===== src/rtl/ex_issue_ctrl.sv =====
// ex_issue_ctrl: issue controller between decode and the ex stage.
//
// Accepts one decoded instruction per cycle over a valid/ready handshake,
// raises a one-cycle issue strobe to ex, and tracks the last two in-flight
// destinations so ex can forward operands instead of stalling. Branches are
// resolved over two blocked cycles, with an optional flush pulse. Loads and
// stores hold a memory request until ack, or until a timeout sets a sticky
// error.
//
// Ports
//   clk, rst                      clock (rising edge), async active-low reset
//   dec_valid_i / dec_ready_o     decode handshake
//   dec_rd_addr_i, dec_rs_addr_i  operand registers (rd is also a source)
//   dec_immf_i                    immediate form, rs not read
//   dec_ctrl_br/ld/st_i           instruction class
//   ex_issue_o                    issue strobe (same cycle as the handshake)
//   fwd_rd_sel_o, fwd_rs_sel_o    00 regfile, 01 ex result, 10 wb stage
//   ex_branch_en_i, flush_o       branch outcome in, flush pulse out
//   mem_req_o, mem_ack_i          memory handshake
//   err_o                         sticky memory timeout
//   busy_o                        controller not in RUN
//   dbg_state_o                   current FSM state, for observation only
//
// Handshake: a transfer happens in any cycle where dec_valid_i and
// dec_ready_o are both high. While dec_ready_o is low, decode keeps its
// instruction stable and nothing on the dec_* inputs is sampled.
module ex_issue_ctrl #(
  parameter int REG_ADDR_W  = 4,
  parameter int MEM_TIMEOUT = 15
) (
  input  logic                  clk,
  input  logic                  rst,
  input  logic                  dec_valid_i,
  output logic                  dec_ready_o,
  input  logic [REG_ADDR_W-1:0] dec_rd_addr_i,
  input  logic [REG_ADDR_W-1:0] dec_rs_addr_i,
  input  logic                  dec_immf_i,
  input  logic                  dec_ctrl_br_i,
  input  logic                  dec_ctrl_ld_i,
  input  logic                  dec_ctrl_st_i,
  output logic                  ex_issue_o,
  output logic [1:0]            fwd_rd_sel_o,
  output logic [1:0]            fwd_rs_sel_o,
  input  logic                  ex_branch_en_i,
  output logic                  flush_o,
  output logic                  mem_req_o,
  input  logic                  mem_ack_i,
  output logic                  err_o,
  output logic                  busy_o,
  output logic [1:0]            dbg_state_o
);

  typedef enum logic [1:0] {
    RUN      = 2'd0,
    BR_WAIT  = 2'd1,
    BR_RES   = 2'd2,
    MEM_WAIT = 2'd3
  } state_e;

  state_e                state_q;
  logic                  sb0_v_q, sb1_v_q;
  logic [REG_ADDR_W-1:0] sb0_a_q, sb1_a_q;
  // 1-based index of the current MEM_WAIT cycle, so the timeout fires on
  // exactly the MEM_TIMEOUT-th waiting cycle.
  logic [7:0]            cnt_q;
  logic                  err_q;
  logic                  issue;

  // Ready is gated by rst directly so it drops the moment reset asserts,
  // even though the state register already reads RUN during reset.
  assign flush_o     = (state_q == BR_RES) & ex_branch_en_i;
  assign dec_ready_o = rst & (state_q == RUN) & ~flush_o;
  assign issue       = dec_valid_i & dec_ready_o;
  assign ex_issue_o  = issue;
  assign mem_req_o   = (state_q == MEM_WAIT);
  assign busy_o      = (state_q != RUN);
  assign err_o       = err_q;
  assign dbg_state_o = state_q;

  // Entry0 (issued last cycle) wins over entry1 (issued two cycles ago).
  always_comb begin
    fwd_rd_sel_o = 2'b00;
    fwd_rs_sel_o = 2'b00;
    if (sb0_v_q && sb0_a_q == dec_rd_addr_i)      fwd_rd_sel_o = 2'b01;
    else if (sb1_v_q && sb1_a_q == dec_rd_addr_i) fwd_rd_sel_o = 2'b10;
    if (!dec_immf_i) begin
      if (sb0_v_q && sb0_a_q == dec_rs_addr_i)      fwd_rs_sel_o = 2'b01;
      else if (sb1_v_q && sb1_a_q == dec_rs_addr_i) fwd_rs_sel_o = 2'b10;
    end
  end

  always_ff @(posedge clk or negedge rst) begin
    if (!rst) begin
      state_q <= RUN;
      sb0_v_q <= 1'b0;
      sb1_v_q <= 1'b0;
      sb0_a_q <= '0;
      sb1_a_q <= '0;
      cnt_q   <= 8'd0;
      err_q   <= 1'b0;
    end else begin
      case (state_q)
        RUN: begin
          if (issue) begin
            if (dec_ctrl_br_i) begin
              state_q <= BR_WAIT;
            end else if (dec_ctrl_ld_i || dec_ctrl_st_i) begin
              state_q <= MEM_WAIT;
              cnt_q   <= 8'd1;
            end
          end
        end
        BR_WAIT: state_q <= BR_RES;
        BR_RES:  state_q <= RUN;
        MEM_WAIT: begin
          // An ack on the final allowed cycle still counts as success.
          if (mem_ack_i) begin
            state_q <= RUN;
          end else if (cnt_q == 8'(MEM_TIMEOUT)) begin
            state_q <= RUN;
            err_q   <= 1'b1;
          end else begin
            cnt_q <= cnt_q + 8'd1;
          end
        end
        default: state_q <= RUN;
      endcase

      // The scoreboard is frozen while waiting on memory so the load's rd
      // is still in entry0 in the cycle after the ack.
      if (state_q != MEM_WAIT) begin
        sb1_v_q <= sb0_v_q;
        sb1_a_q <= sb0_a_q;
        sb0_v_q <= issue & ~(dec_ctrl_st_i | dec_ctrl_br_i);
        sb0_a_q <= dec_rd_addr_i;
      end
    end
  end

endmodule

===== config.mk =====
export PLATFORM = asap7
export DESIGN_NAME = ex_issue_ctrl
export DESIGN_NICKNAME = d
export VERILOG_FILES = /design/src/rtl/ex_issue_ctrl.sv
export SDC_FILE = /design/constraint.sdc
export NUM_CORES = 1
export LEC_CHECK = 0
export BUFFER_PORTS_ARGS = -buffer_cell BUFx2_ASAP7_75t_R
export CORE_MARGIN = 1.2
export CORE_UTILIZATION = 50
export CORNER = BC
export CTS_BUF_LIST = BUFx16f_ASAP7_75t_R
export CTS_CLUSTER_DIAMETER = 25
export DETAILED_ROUTE_END_ITERATION = 8
export PLACE_DENSITY = 0.88
export SLEW_MARGIN = 5
export SYNTH_ARGS = -nofsm -noshare
export SYNTH_HDL_FRONTEND = slang
export SYNTH_SLANG_ARGS = --single-unit

===== constraint.sdc =====
# times in ps, capacitances in fF
create_clock -name clk -period 163 [get_ports clk]
set_clock_uncertainty 10 [all_clocks]
set_input_delay 32.6 -clock clk [delete_from_list [all_inputs] [get_ports clk]]
set_output_delay 32.6 -clock clk [all_outputs]
set_load 2 [all_outputs]

===== asap7_excerpts/config.mk =====
# Some lines of asap7/config.mk
# A value set with ?= is a default, which the design's own settings replace.
export DONT_USE_CELLS          = *x1p*_ASAP7* *xp*_ASAP7*
export DONT_USE_CELLS          += SDF* ICG*
export PLACE_DENSITY ?= 0.60
export MIN_ROUTING_LAYER       ?= M2
export MIN_CLK_ROUTING_LAYER   ?= M4
export MAX_ROUTING_LAYER       ?= M7

===== asap7_excerpts/tech.lef =====
# Some lines of asap7/lef/asap7_tech_1x_201209.lef
LAYER M2
  TYPE ROUTING ;
  DIRECTION HORIZONTAL ;
  WIDTH 0.018 ;
  PITCH 0.045 0.036 ;
END M2
LAYER M3
  TYPE ROUTING ;
  DIRECTION VERTICAL ;
  PITCH 0.036 ;
  WIDTH 0.018 ;
END M3
LAYER M4
  TYPE ROUTING ;
  DIRECTION HORIZONTAL ;
  PITCH 0.048 ;
  WIDTH 0.024 ;
END M4
LAYER M5
  TYPE ROUTING ;
  DIRECTION VERTICAL ;
  PITCH 0.048 ;
  WIDTH 0.024 ;
END M5
LAYER M6
  TYPE ROUTING ;
  DIRECTION HORIZONTAL ;
  PITCH 0.064 ;
  WIDTH 0.032 ;
END M6
LAYER M7
  TYPE ROUTING ;
  DIRECTION VERTICAL ;
  PITCH 0.064 ;
  WIDTH 0.032 ;
  TYPE ROUTING ;
  DIRECTION VERTICAL ;
END M7
# Some lines of asap7/lef/asap7sc7p5t_28_R_1x_220121a.lef
SITE asap7sc7p5t
  CLASS CORE ;
  SIZE 0.054 BY 0.270 ;
END asap7sc7p5t

===== asap7_excerpts/setRC.tcl =====
# Some lines of asap7/setRC.tcl
# Resistance in kohm and capacitance in fF, per um of wire. Final timing uses extracted values instead.
set_layer_rc -layer M2 -resistance 4.62311E-02 -capacitance 1.84542E-01
set_layer_rc -layer M3 -resistance 3.63251E-02 -capacitance 1.53955E-01
set_layer_rc -layer M4 -resistance 2.03083E-02 -capacitance 1.89434E-01
set_layer_rc -layer M5 -resistance 1.93005E-02 -capacitance 1.71593E-01
set_layer_rc -layer M6 -resistance 1.18619E-02 -capacitance 1.76146E-01
set_layer_rc -layer M7 -resistance 1.25311E-02 -capacitance 1.47030E-01
set_wire_rc -signal -resistance 3.23151E-02 -capacitance 1.73323E-01
set_wire_rc -clock -resistance 5.13971E-02 -capacitance 1.44549E-01

===== asap7_excerpts/cells.lib =====
/* An excerpt, not the whole library; the values are those that the flow read. It holds, for a
   selection of cell families, the type with the most instances after synthesis of run 1. It also
   covers part of the worst setup path after layout of run 1. Some of that path's arcs have their
   delay table, with only the index points near the path's slews and loads. The other tables are
   samples, cut to their first index points. All files have the units and conditions of the first.
   Everything else is left out. */
/* asap7/lib/NLDM/asap7sc7p5t_AO_RVT_FF_nldm_211120.lib.gz */
library (asap7sc7p5t_AO_RVT_FF_nldm_211120) {
  delay_model : table_lookup;
  capacitive_load_unit (1,ff);
  leakage_power_unit : "1pW";
  time_unit : "1ps";
  voltage_unit : "1V";
  nom_temperature : 0;
  nom_voltage : 0.77;
  operating_conditions (PVT_0P77V_0C) {
    process : 1;
    temperature : 0;
    voltage : 0.77;
  }
  cell (AO21x1_ASAP7_75t_R) {
    area : 0.08748;
    leakage_power () {
      value : 82.0151;
    }
    pin (Y) {
      direction : output;
      function : "(A1 * A2) + (B)";
      max_capacitance : 46.08;
    }
    pin (A1) {
      direction : input;
      capacitance : 0.620008;
    }
    pin (A2) {
      direction : input;
      capacitance : 0.634173;
    }
    pin (B) {
      direction : input;
      capacitance : 0.634463;
    }
  }
}
/* asap7/lib/NLDM/asap7sc7p5t_INVBUF_RVT_FF_nldm_220122.lib.gz */
library (asap7sc7p5t_INVBUF_RVT_FF_nldm_211120) {
  lu_table_template (delay_template_7x7_x1) {
    variable_1 : input_net_transition;
    variable_2 : total_output_net_capacitance;
  }
  cell (BUFx3_ASAP7_75t_R) {
    area : 0.08748;
    pin (Y) {
      direction : output;
      function : "A";
      max_capacitance : 92.16;
      timing () {
        related_pin : "A";
        timing_sense : positive_unate;
        timing_type : combinational;
        cell_fall (delay_template_7x7_x1) {
          index_1 ("5, 10, 20, 40, 80");
          index_2 ("1.44, 2.88, 5.76");
          values ( \
            "12.1753, 13.7857, 16.5021", \
            "13.7892, 15.4008, 18.1104", \
            "16.8735, 18.4813, 21.196", \
            "21.4569, 23.1935, 26.0286", \
            "27.9178, 29.7985, 32.795" \
          );
        }
      }
    }
    pin (A) {
      direction : input;
      capacitance : 0.693513;
    }
  }
  cell (INVx1_ASAP7_75t_R) {
    area : 0.04374;
    leakage_power () {
      value : 32.6162;
    }
    pin (Y) {
      direction : output;
      function : "!A";
      max_capacitance : 46.08;
    }
    pin (A) {
      direction : input;
      capacitance : 0.683716;
    }
  }
}
/* asap7/lib/NLDM/asap7sc7p5t_SIMPLE_RVT_FF_nldm_211120.lib.gz */
library (asap7sc7p5t_SIMPLE_RVT_FF_nldm_250407) {
  lu_table_template (delay_template_7x7) {
    variable_1 : input_net_transition;
    variable_2 : total_output_net_capacitance;
  }
  cell (AND2x2_ASAP7_75t_R) {
    area : 0.08748;
    cell_leakage_power : 91.3895;
    leakage_power () {
      value : 91.3895;
    }
    pin (Y) {
      direction : output;
      function : "(A * B)";
      max_capacitance : 92.16;
    }
    pin (A) {
      direction : input;
      capacitance : 0.565527;
    }
    pin (B) {
      direction : input;
      capacitance : 0.577011;
    }
  }
  cell (AND5x2_ASAP7_75t_R) {
    area : 0.2916;
    pin (Y) {
      direction : output;
      function : "(A * B * C * D * E)";
      max_capacitance : 368.64;
      timing () {
        related_pin : "C";
        timing_sense : positive_unate;
        timing_type : combinational;
        cell_rise (delay_template_7x7) {
          index_1 ("5, 10");
          index_2 ("5.76, 11.52");
          values ( \
            "34.4806, 43.5791", \
            "35.4677, 44.536" \
          );
        }
      }
    }
    pin (A) {
      direction : input;
      capacitance : 1.08663;
    }
    pin (B) {
      direction : input;
      capacitance : 1.0386;
    }
    pin (C) {
      direction : input;
      capacitance : 1.07039;
    }
    pin (D) {
      direction : input;
      capacitance : 1.03709;
    }
    pin (E) {
      direction : input;
      capacitance : 1.02537;
    }
  }
  cell (XNOR2x2_ASAP7_75t_R) {
    area : 0.16038;
    cell_leakage_power : 154.365;
    leakage_power () {
      value : 154.365;
    }
    pin (Y) {
      direction : output;
      function : "(A * B) + (!A * !B)";
      max_capacitance : 92.16;
    }
    pin (A) {
      direction : input;
      capacitance : 1.08224;
    }
    pin (B) {
      direction : input;
      capacitance : 1.01434;
    }
  }
  cell (XOR2x2_ASAP7_75t_R) {
    area : 0.16038;
    pin (Y) {
      direction : output;
      function : "(A * !B) + (!A * B)";
      max_capacitance : 92.16;
      timing () {
        related_pin : "B";
        timing_sense : non_unate;
        timing_type : combinational;
        cell_rise (delay_template_7x7) {
          index_1 ("5, 10");
          index_2 ("1.44, 2.88");
          values ( \
            "23.7563, 26.3745", \
            "25.3921, 28.0178" \
          );
        }
      }
    }
    pin (A) {
      direction : input;
      capacitance : 0.995826;
    }
    pin (B) {
      direction : input;
      capacitance : 1.08174;
    }
  }
}
/* asap7/lib/NLDM/asap7sc7p5t_SEQ_RVT_FF_nldm_220123.lib */
library (asap7sc7p5t_SEQ_RVT_FF_nldm_220123) {
  lu_table_template (delay_template_7x7) {
    variable_1 : input_net_transition;
    variable_2 : total_output_net_capacitance;
  }
  power_lut_template (passive_power_template_7x1) {
    variable_1 : input_transition_time;
  }
  cell (DFFASRHQNx1_ASAP7_75t_R) {
    area : 0.37908;
    leakage_power () {
      value : 190.671;
    }
    pin (QN) {
      direction : output;
      function : "IQN";
      max_capacitance : 46.08;
      timing () {
        related_pin : "CLK";
        timing_sense : non_unate;
        timing_type : rising_edge;
        cell_fall (delay_template_7x7) {
          index_1 ("5, 10");
          index_2 ("0.72, 1.44, 2.88, 5.76");
          values ( \
            "36.5224, 40.4407, 46.7566, 56.3899", \
            "38.0546, 41.9779, 48.2945, 57.9249" \
          );
        }
      }
    }
    pin (CLK) {
      direction : input;
      capacitance : 0.503152;
      internal_power () {
        when : "(!D * !RESETN * !SETN * !QN)";
        rise_power (passive_power_template_7x1) {
          index_1 ("5, 10, 20");
          values ( \
            "0.3345, 0.32966, 0.324972" \
          );
        }
      }
    }
    pin (D) {
      direction : input;
      capacitance : 0.623429;
    }
    pin (RESETN) {
      direction : input;
      capacitance : 0.802909;
    }
    pin (SETN) {
      direction : input;
      capacitance : 1.16446;
    }
    ff (IQN,IQNN) {
      clear : "!SETN";
      clocked_on : "CLK";
      next_state : "!D";
      preset : "!RESETN";
    }
  }
}

== Cells and area after synthesis of run 1, for the excerpt's cell types ==
{| class="wikitable"
|+ Instances and area
! library cell !! number !! area (um2)
|-
| DFFASRHQNx1 || 21 || 7.961
|-
| INVx1 || 18 || 0.787
|-
| AO21x1 || 11 || 0.962
|-
| XNOR2x2 || 9 || 1.443
|-
| AND2x2 || 8 || 0.700
|-
| XOR2x2 || 7 || 1.123
|-
| BUFx3 || 1 || 0.087
|-
| types not in the excerpt (25) || 65 || 7.028
|-
| all cells || 140 || 20.091
|}

== Worst setup path after layout of run 1, arc by arc ==
Extracted parasitics: loads include the wires, and delays are computed at the effective capacitance, not at the whole load.

* Kind: register to output
* Launch clock arrival: 29.5 ps

{| class="wikitable"
|+ Arc by arc
! library cell !! arc !! edges !! input wire delay (ps) !! input slew (ps) !! fanout !! output load (fF) !! cell delay (ps) !! output arrival (ps)
|-
| DFFASRHQNx1 || CLK -> QN || rise -> fall || 0.0 || 8.9 || 2 || 1.86 || 43.4 || 73.0
|-
| BUFx3 || A -> Y || fall -> fall || 0.1 || 21.8 || 2 || 2.01 || 17.9 || 90.9
|-
| XOR2x2 || B -> Y || fall -> rise || 0.2 || 7.3 || 1 || 1.55 || 24.6 || 115.8
|-
| AND5x2 || C -> Y || rise -> rise || 0.2 || 9.3 || 2 || 2.11 || 29.5 || 145.5
|-
| NOR2x1 || B -> Y || rise -> fall || 0.3 || 13.9 || 1 || 0.86 || 8.2 || 153.9
|-
| BUFx3 || A -> Y || fall -> fall || 0.1 || 9.3 || 1 || 2.29 || 14.4 || 168.4
|}

* Arrival: 168.7 ps
* Required time: 120.4 ps
* Slack: -48.3 ps

==> results of run 1 <==
==> layer usage <==
layer / wire length (um) / share of wire (%) / global-route usage [%] / vias to the layer above
M1: - / - / - / 633
M2: 169 / 34 / 15.1 / 922
M3: 262 / 53 / 17.1 / 104
M4: 44 / 9.0 / 2.77 / 17
M5: 14 / 2.9 / 3.05 / 0
M6: 0 / 0 / 0 / 0
M7: 0 / 0 / 0 / -
==> Yosys cell counts, drive strengths merged <==
library cell   n  share of area, %
TIEHI          1              0.22
OA31           1               1.1
BUF            7               3.7
OA33           1              0.73
AOI21          5               2.9
OR3            3               1.4
OR4            6               3.1
AND4           1              0.51
INV           19               4.4
NAND2          7               3.3
AND5           2               1.2
AND3           4               1.7
XNOR2          9               7.2
NOR3           1              0.80
OAI21          1              0.58
AO32           1              0.65
AND2           8               3.5
AO221          3               2.4
OR2            3               1.7
AO21          11               4.8
OR5            4               2.3
NOR2           7               3.0
OA21           7               3.6
XOR2           7               5.6
DFFASRHQN     21                40
==> cell type report <==
type                       instances  area share, %
multi-input combinational         92           36.0
sequential                        21           26.3
timing repair buffer              73           24.0
tap                               44           4.24
clock buffer                       3           3.18
inverter                          19           3.18
tie                               21           3.04
clock inverter                     1          0.145
==> power by group through the flow <==
| stage | clock network, uW | registers, uW | logic, uW |
|---|---|---|---|
| 3_5_place_dp | 0 | 223 | 248 |
| 5_1_grt | 250 | 222 | 311 |
| 6_report | 244 | 220 | 300 |
| 3_3_place_gp | 0 | 223 | 244 |
| 2_1_floorplan | 0 | 233 | 158 |
| 4_1_cts | 244 | 219 | 283 |
==> cells by family after synthesis <==
logic type      Yosys count  share of synthesized area [%]
simple gates             46                           22.6
compound gates           30                           16.7
buf+inv                  26                           8.06
flops                    21                           39.6
xor+xnor                 16                           12.8
other cells               1                          0.218
==> critical path, stage by stage (launching register included) <==
cell         delay, ps
DFFASRHQNx1         43
BUFx3               18
XOR2x2              25
AND5x2              30
NOR2x1               8
BUFx3               14
==> worst max path at each step <==
stage	startpoint	to	slack [ps]	depth (start not counted)
final	sb0_a_q[0]	fwd_rd_sel_o[1]	-48	5
after global routing	sb0_a_q[0]	fwd_rd_sel_o[1]	-51	5
after CTS	sb0_a_q[3]	fwd_rs_sel_o[1]	-46	4
after detailed placement	dec_rs_addr_i[1]	fwd_rs_sel_o[1]	-21	6
after global placement	dec_rs_addr_i[1]	fwd_rs_sel_o[1]	-21	6
after floorplan	cnt_q[2]	cnt_q[7]	-19	5
==> through the flow <==
step / util [%] / total power (uW) / worst slack [ps]
5_1_grt: 81.3 / 784 / -51.5
3_5_place_dp: 70.4 / 471 / -21.5
3_3_place_gp: 70.4 / 467 / -20.7
4_1_cts: 78.6 / 747 / -46.1
2_1_floorplan: - / 391 / -18.5
6_report: 81.3 / 765 / -48.3
==> sequential cells by signal, indices dropped and copies added (netlist names) <==
name / cells
cnt_q: 8
dbg_state_o: 2
err_o: 1
sb0_a_q: 4
sb0_v_q: 1
sb1_a_q: 4
sb1_v_q: 1
==> repair_timing <==
| action | in CTS | in global routing |
|---|---|---|
| gates resized for setup | 27 | 16 |
| setup endpoints to repair | 21 | 32 |
| setup buffers | 14 | 4 |
| pin swaps | 17 | 7 |
==> reports/results.txt, run 1 <==
Logic pwr share: 39.3%
Worst Path Arrival: 169 ps
WL final: 491 um
H-Tree Depth: 1
Fin. max-slew vios: 0
Final cell count without fillers: 274
Die area: 76.4 um^2
Register area share after synthesis: 39.6%
Hold Fails Final Rpt: 0
Maximum fanout along the worst path: 2
Net Sw Frac: 29.4%
Vias per cell: 6.12
Most common cell after layout, fill and taps aside: BUFx3
Gate Count Post-Synth: 140
Number of buffers added on ports: 28
Number of CTS-inserted buffers: 3
Worst hold margin: 6.20 ps
DP HPWL: 315 um
Post-Synthesis Cell Area: 20.1 um^2
Worst Path Required: 120 ps
Iter 0 DRT Violations: 53
FF-to-FF path depth: 5
Share of layout cells above drive strength 1: 56.1%
Sw power: 225 uW
Clock power share: 31.9%
Placed Area: 26.2 um^2
Die width: 8.74 um
Int Power: 540 uW
Antenna-violating nets left: 0
Reg area: 7.96 um^2
Clock Latency Late Sink: 29 ps
Shortest period the worst path allows: 211 ps
Max Fclk: 4730 MHz
Placed Instances: 252
TritonRoute pass-1 iters: 3
Power Dens Cells: 25,300 nW/um^2
Maximum root-to-sink buffer count: 2
Rel. slew slack: 89.0%
Kind of start point of the critical path: flip-flop
Final setup vio count: 23
First-pass GRT wire length: 748 um
CTS root buf: BUFx16f
Core box area: 37.2 um^2
R2R Path Start: dbg_state_o[1]
Max cap viols: 0
Diode count: 0
Row count: 22
RR Endpoint: cnt_q[1]
Distinct cells, synth: 32
Commonest cells after routing, fill and taps aside: BUFx3 (41), DFFASRHQNx1 (21), TIEHIx1 (21)
Status: finished, violations left
Filler cells: 156
Failing checks: negative setup slack
Clk slew on worst S/H paths: 9 ps
GPL Wtd Cong: 0.530
Layout Area Growth over Synthesis: 50.6%
Area of the multi-input gates: 10.9 um^2
Pin count of the biggest net entering global routing: 24
Flop-to-flop setup slack: -28 ps
DR WL/cell: 1.79 um
P_leak: 0.0203 uW
Die Height: 8.74 um
DRC viols: 0
Worst setup margin: -48.3 ps
Path category of the worst min-delay check: in -> async
Vias in the first global route: 1,587
Post-route cell area: 30.3 um^2
CTS tree: built
Initial Util: 54.0%
Gr ovfl total: 0
Critical path class: reg -> out
RSZ-0062 raised after global routing: yes
Synthesized flop and latch total: 21
Critical Path Sink Type: output port
Reg power frac: 28.8%
Maximum vdd drop: 8.62 mV
Worst slew pin tran: 35.2 ps
Part of the cycle the worst path needs: 130%
Nets: 248
CTS Hold Bufs: 0
Setup tns final: -543 ps
Clk sinks: 21
YS warnings: 1
Io pins: 29
Avg Inst Size Synth: 0.144 um^2
Vias: 1,676
Total global routing track utilization: 7.83%
No activity file was read; power rests on OpenSTA's default activity.
==> inputs of run 2 (changes only) <==
--- a/config.mk
+++ b/config.mk
@@ -7,12 +7,12 @@
 export LEC_CHECK = 0
 export BUFFER_PORTS_ARGS = -buffer_cell BUFx2_ASAP7_75t_R
 export CORE_MARGIN = 1.2
-export CORE_UTILIZATION = 50
+export CORE_UTILIZATION = 55
 export CORNER = BC
 export CTS_BUF_LIST = BUFx16f_ASAP7_75t_R
 export CTS_CLUSTER_DIAMETER = 25
 export DETAILED_ROUTE_END_ITERATION = 8
-export PLACE_DENSITY = 0.88
+export PLACE_DENSITY = 0.83
 export SLEW_MARGIN = 5
 export SYNTH_ARGS = -nofsm -noshare
 export SYNTH_HDL_FRONTEND = slang
==> constraint.sdc (replaced) <==
# times in ps, capacitances in fF
create_clock -name clk -period 230 [get_ports clk]
set_clock_uncertainty 10 [all_clocks]
set_input_delay 46 -clock clk [delete_from_list [all_inputs] [get_ports clk]]
set_output_delay 46 -clock clk [all_outputs]
set_load 2 [all_outputs]
==> run 2 against run 1 <==
The flow still finishes with violations (negative setup slack). Register-to-register slack better by 60 ps. Flip-flop and latch count stayed put. Sequential share of layout area is 4.5 points higher. First-iteration DRC count is 85% lower. Critical path type unchanged.
==> reports/results.txt, run 2 (synthesized netlist as in run 1, its figures left out) <==
Reg area: 7.96 um^2 (unchanged)
Power Dens Cells: 18,700 nW/um^2 (was 25,300 nW/um^2)
Number of CTS-inserted buffers: 3 (unchanged)
Nets: 216 (was 248)
Max FFs per register: 8 (unchanged)
First-pass GRT wire length: 666 um (was 748 um)
M4 GRT Util: 2.09% (was 2.77%)
Worst setup margin: -0.613 ps (was -48.3 ps)
Row count: 21 (was 22)
CTS root buf: BUFx16f (unchanged)
Core box area: 34.0 um^2 (was 37.2 um^2)
CP max-delay cell: DFFASRHQNx1 (unchanged)
Clock Latency Late Sink: 29 ps (about the same)
Area of the multi-input gates: 10.6 um^2 (was 10.9 um^2)
Final setup vio count: 1 (was 23)
CTS tree: built (unchanged)
M2 usage: 14.8% (was 15.1%)
Total global routing track utilization: 7.50% (was 7.83%)
Gr ovfl total: 0 (unchanged)
Die area: 71.3 um^2 (was 76.4 um^2)
Worst stage delay on the critical path: 49 ps (was 43 ps)
Final cell count without fillers: 240 (was 274)
Fin. max-slew vios: 0 (unchanged)
GPL Wtd Cong: 0.498 (was 0.530)
Io pins: 29 (unchanged)
Number of buffers added on ports: 28 (unchanged)
Die width: 8.44 um (was 8.74 um)
Clk slew on worst S/H paths: 9 ps (about the same)
Worst slew pin tran: 54.9 ps (was 35.2 ps)
Die Height: 8.44 um (was 8.74 um)
Shortest period the worst path allows: 231 ps
Crit-path cells: XNOR2x2, OR5x1, AND5x1, BUFx3 (was BUFx3, XOR2x2, AND5x2, NOR2x1, BUFx3)
Layout Area Growth over Synthesis: 28.7% (was 50.6%)
Filler cells: 178 (was 156)
Vias in the first global route: 1,539 (was 1,587)
Diode count: 0 (unchanged)
RSZ-0062 raised after global routing: yes (unchanged)
Largest regs: cnt_q (8), sb0_a_q (4), sb1_a_q (4) (unchanged)
Critical path class: reg -> out (unchanged)
Max cap viols: 0 (unchanged)
Worst Path Arrival: 175 ps (was 169 ps)
Most flops, register: cnt_q (unchanged)
Max Fclk: 4340 MHz
DP HPWL: 298 um (was 315 um)
Maximum fanout along the worst path: 3 (was 2)
Maximum vdd drop: 7.05 mV (was 8.62 mV)
Antenna-violating nets left: 0 (unchanged)
Failing checks: negative setup slack (unchanged)
Share of layout cells above drive strength 1: 45.5% (was 56.1%)
Crit-path leading delay family: simple AND/OR/NAND/NOR gates (was flip-flops)
Worst Path Required: 174 ps (was 120 ps)
Hold Fails Final Rpt: 0 (unchanged)
H-Tree Depth: 1 (unchanged)
Vias per cell: 6.20 (was 6.12)
Vias: 1,489 (was 1,676)
Pin count of the biggest net entering global routing: 24 (unchanged)
Kind of start point of the critical path: flip-flop (unchanged)
Commonest cells after routing, fill and taps aside: BUFx2 (26), DFFASRHQNx1 (21), TIEHIx1 (21) (was BUFx3 (41), DFFASRHQNx1 (21), TIEHIx1 (21))
Crit path buf inv count: 1 (was 2)
DRC viols: 0 (unchanged)
Initial Util: 59.1% (was 54.0%)
Part of the cycle the worst path needs: 100%
Maximum root-to-sink buffer count: 2 (unchanged)
Rel. slew slack: 82.8% (was 89.0%)
Path category of the worst min-delay check: in -> reg (was in -> async)
Critical Path Sink Type: output port (unchanged)
DR WL/cell: 1.73 um (was 1.79 um)
Placed Instances: 227 (was 252)
Clk sinks: 21 (unchanged)
Most common cell after layout, fill and taps aside: BUFx2 (was BUFx3)
Grt M3 use: 16.4% (was 17.1%)
P_leak: 0.0145 uW (was 0.0203 uW)
TritonRoute pass-1 iters: 3 (unchanged)
GR peak layer: M3 (unchanged)
Iter 0 DRT Violations: 8 (was 53)
Final design utilization: 76.1% (was 81.3%)
Status: finished, violations left (unchanged)
WL final: 414 um (was 491 um)
==> run 2: where the power goes <==
| group | internal (uW) | switching (uW) | total, uW |
|---|---|---|---|
| Combinational | 80.1 | 64.3 | 144 |
| Sequential | 139 | 27.1 | 166 |
| Clock | 120 | 53.3 | 174 |
==> run 2: what timing repair did <==
item / 4_1_cts / 5_1_grt
setup buffers: 6 / 3
pin swaps: 1 / 6
resized for setup: 1 / 2
hold buffers: 0 / 0
setup endpoints to repair: 3 / 2
==> run 2: per-stage QoR <==
stage	setup slack, ps	TNS [ps]	cell area, um^2	power [uW]	hold slack (ps)
2_1_floorplan	39.3	0	21.0	276	19.1
4_1_cts	-0.410	-0.410	25.4	481	24.8
5_1_grt	-4.12	-4.12	25.9	498	23.8
6_report	-0.613	-0.613	25.9	484	24.5
3_3_place_gp	19.5	0	23.8	298	27.3
3_5_place_dp	15.6	0	23.8	301	27.5
==> run 2: per-layer routing <==
metal	vias up	routed length, um
M4	22	35
M6	0	0
M1	569	-
M5	0	23
M2	806	140
M3	92	213
M7	-	0
==> run 2: area by class of cell <==
cell class,instances,share of cell area (%)
multi-input cells,92,41.2
inverters,19,3.38
well taps,42,4.74
flip-flops and latches,21,30.8
repair buffers,41,12.4
clock buffers,3,3.72
tie cells,21,3.55
clock inverters,1,0.226
==> run 2: worst register-to-register path, stage delays in order, from the launching register on <==
cell and delay (ps):
DFFASRHQNx1 53, OR4x1 41, OR4x2 37, NAND2x2 16
AO221x2 27
==> run 2: final timing paths <==
check	to	slack, ps	startpoint	cells past startpoint
hold reg to reg	err_o	28	err_o	1
hold / removal	sb0_a_q[1]	24	dec_rd_addr_i[1]	2
setup reg to reg	cnt_q[6]	32	cnt_q[0]	4
min in group asynchronous	sb1_a_q[2]	25	rst	2
setup / recovery	fwd_rs_sel_o[1]	-0.6	sb0_a_q[0]	4
max in group asynchronous	sb1_v_q	171	rst	2
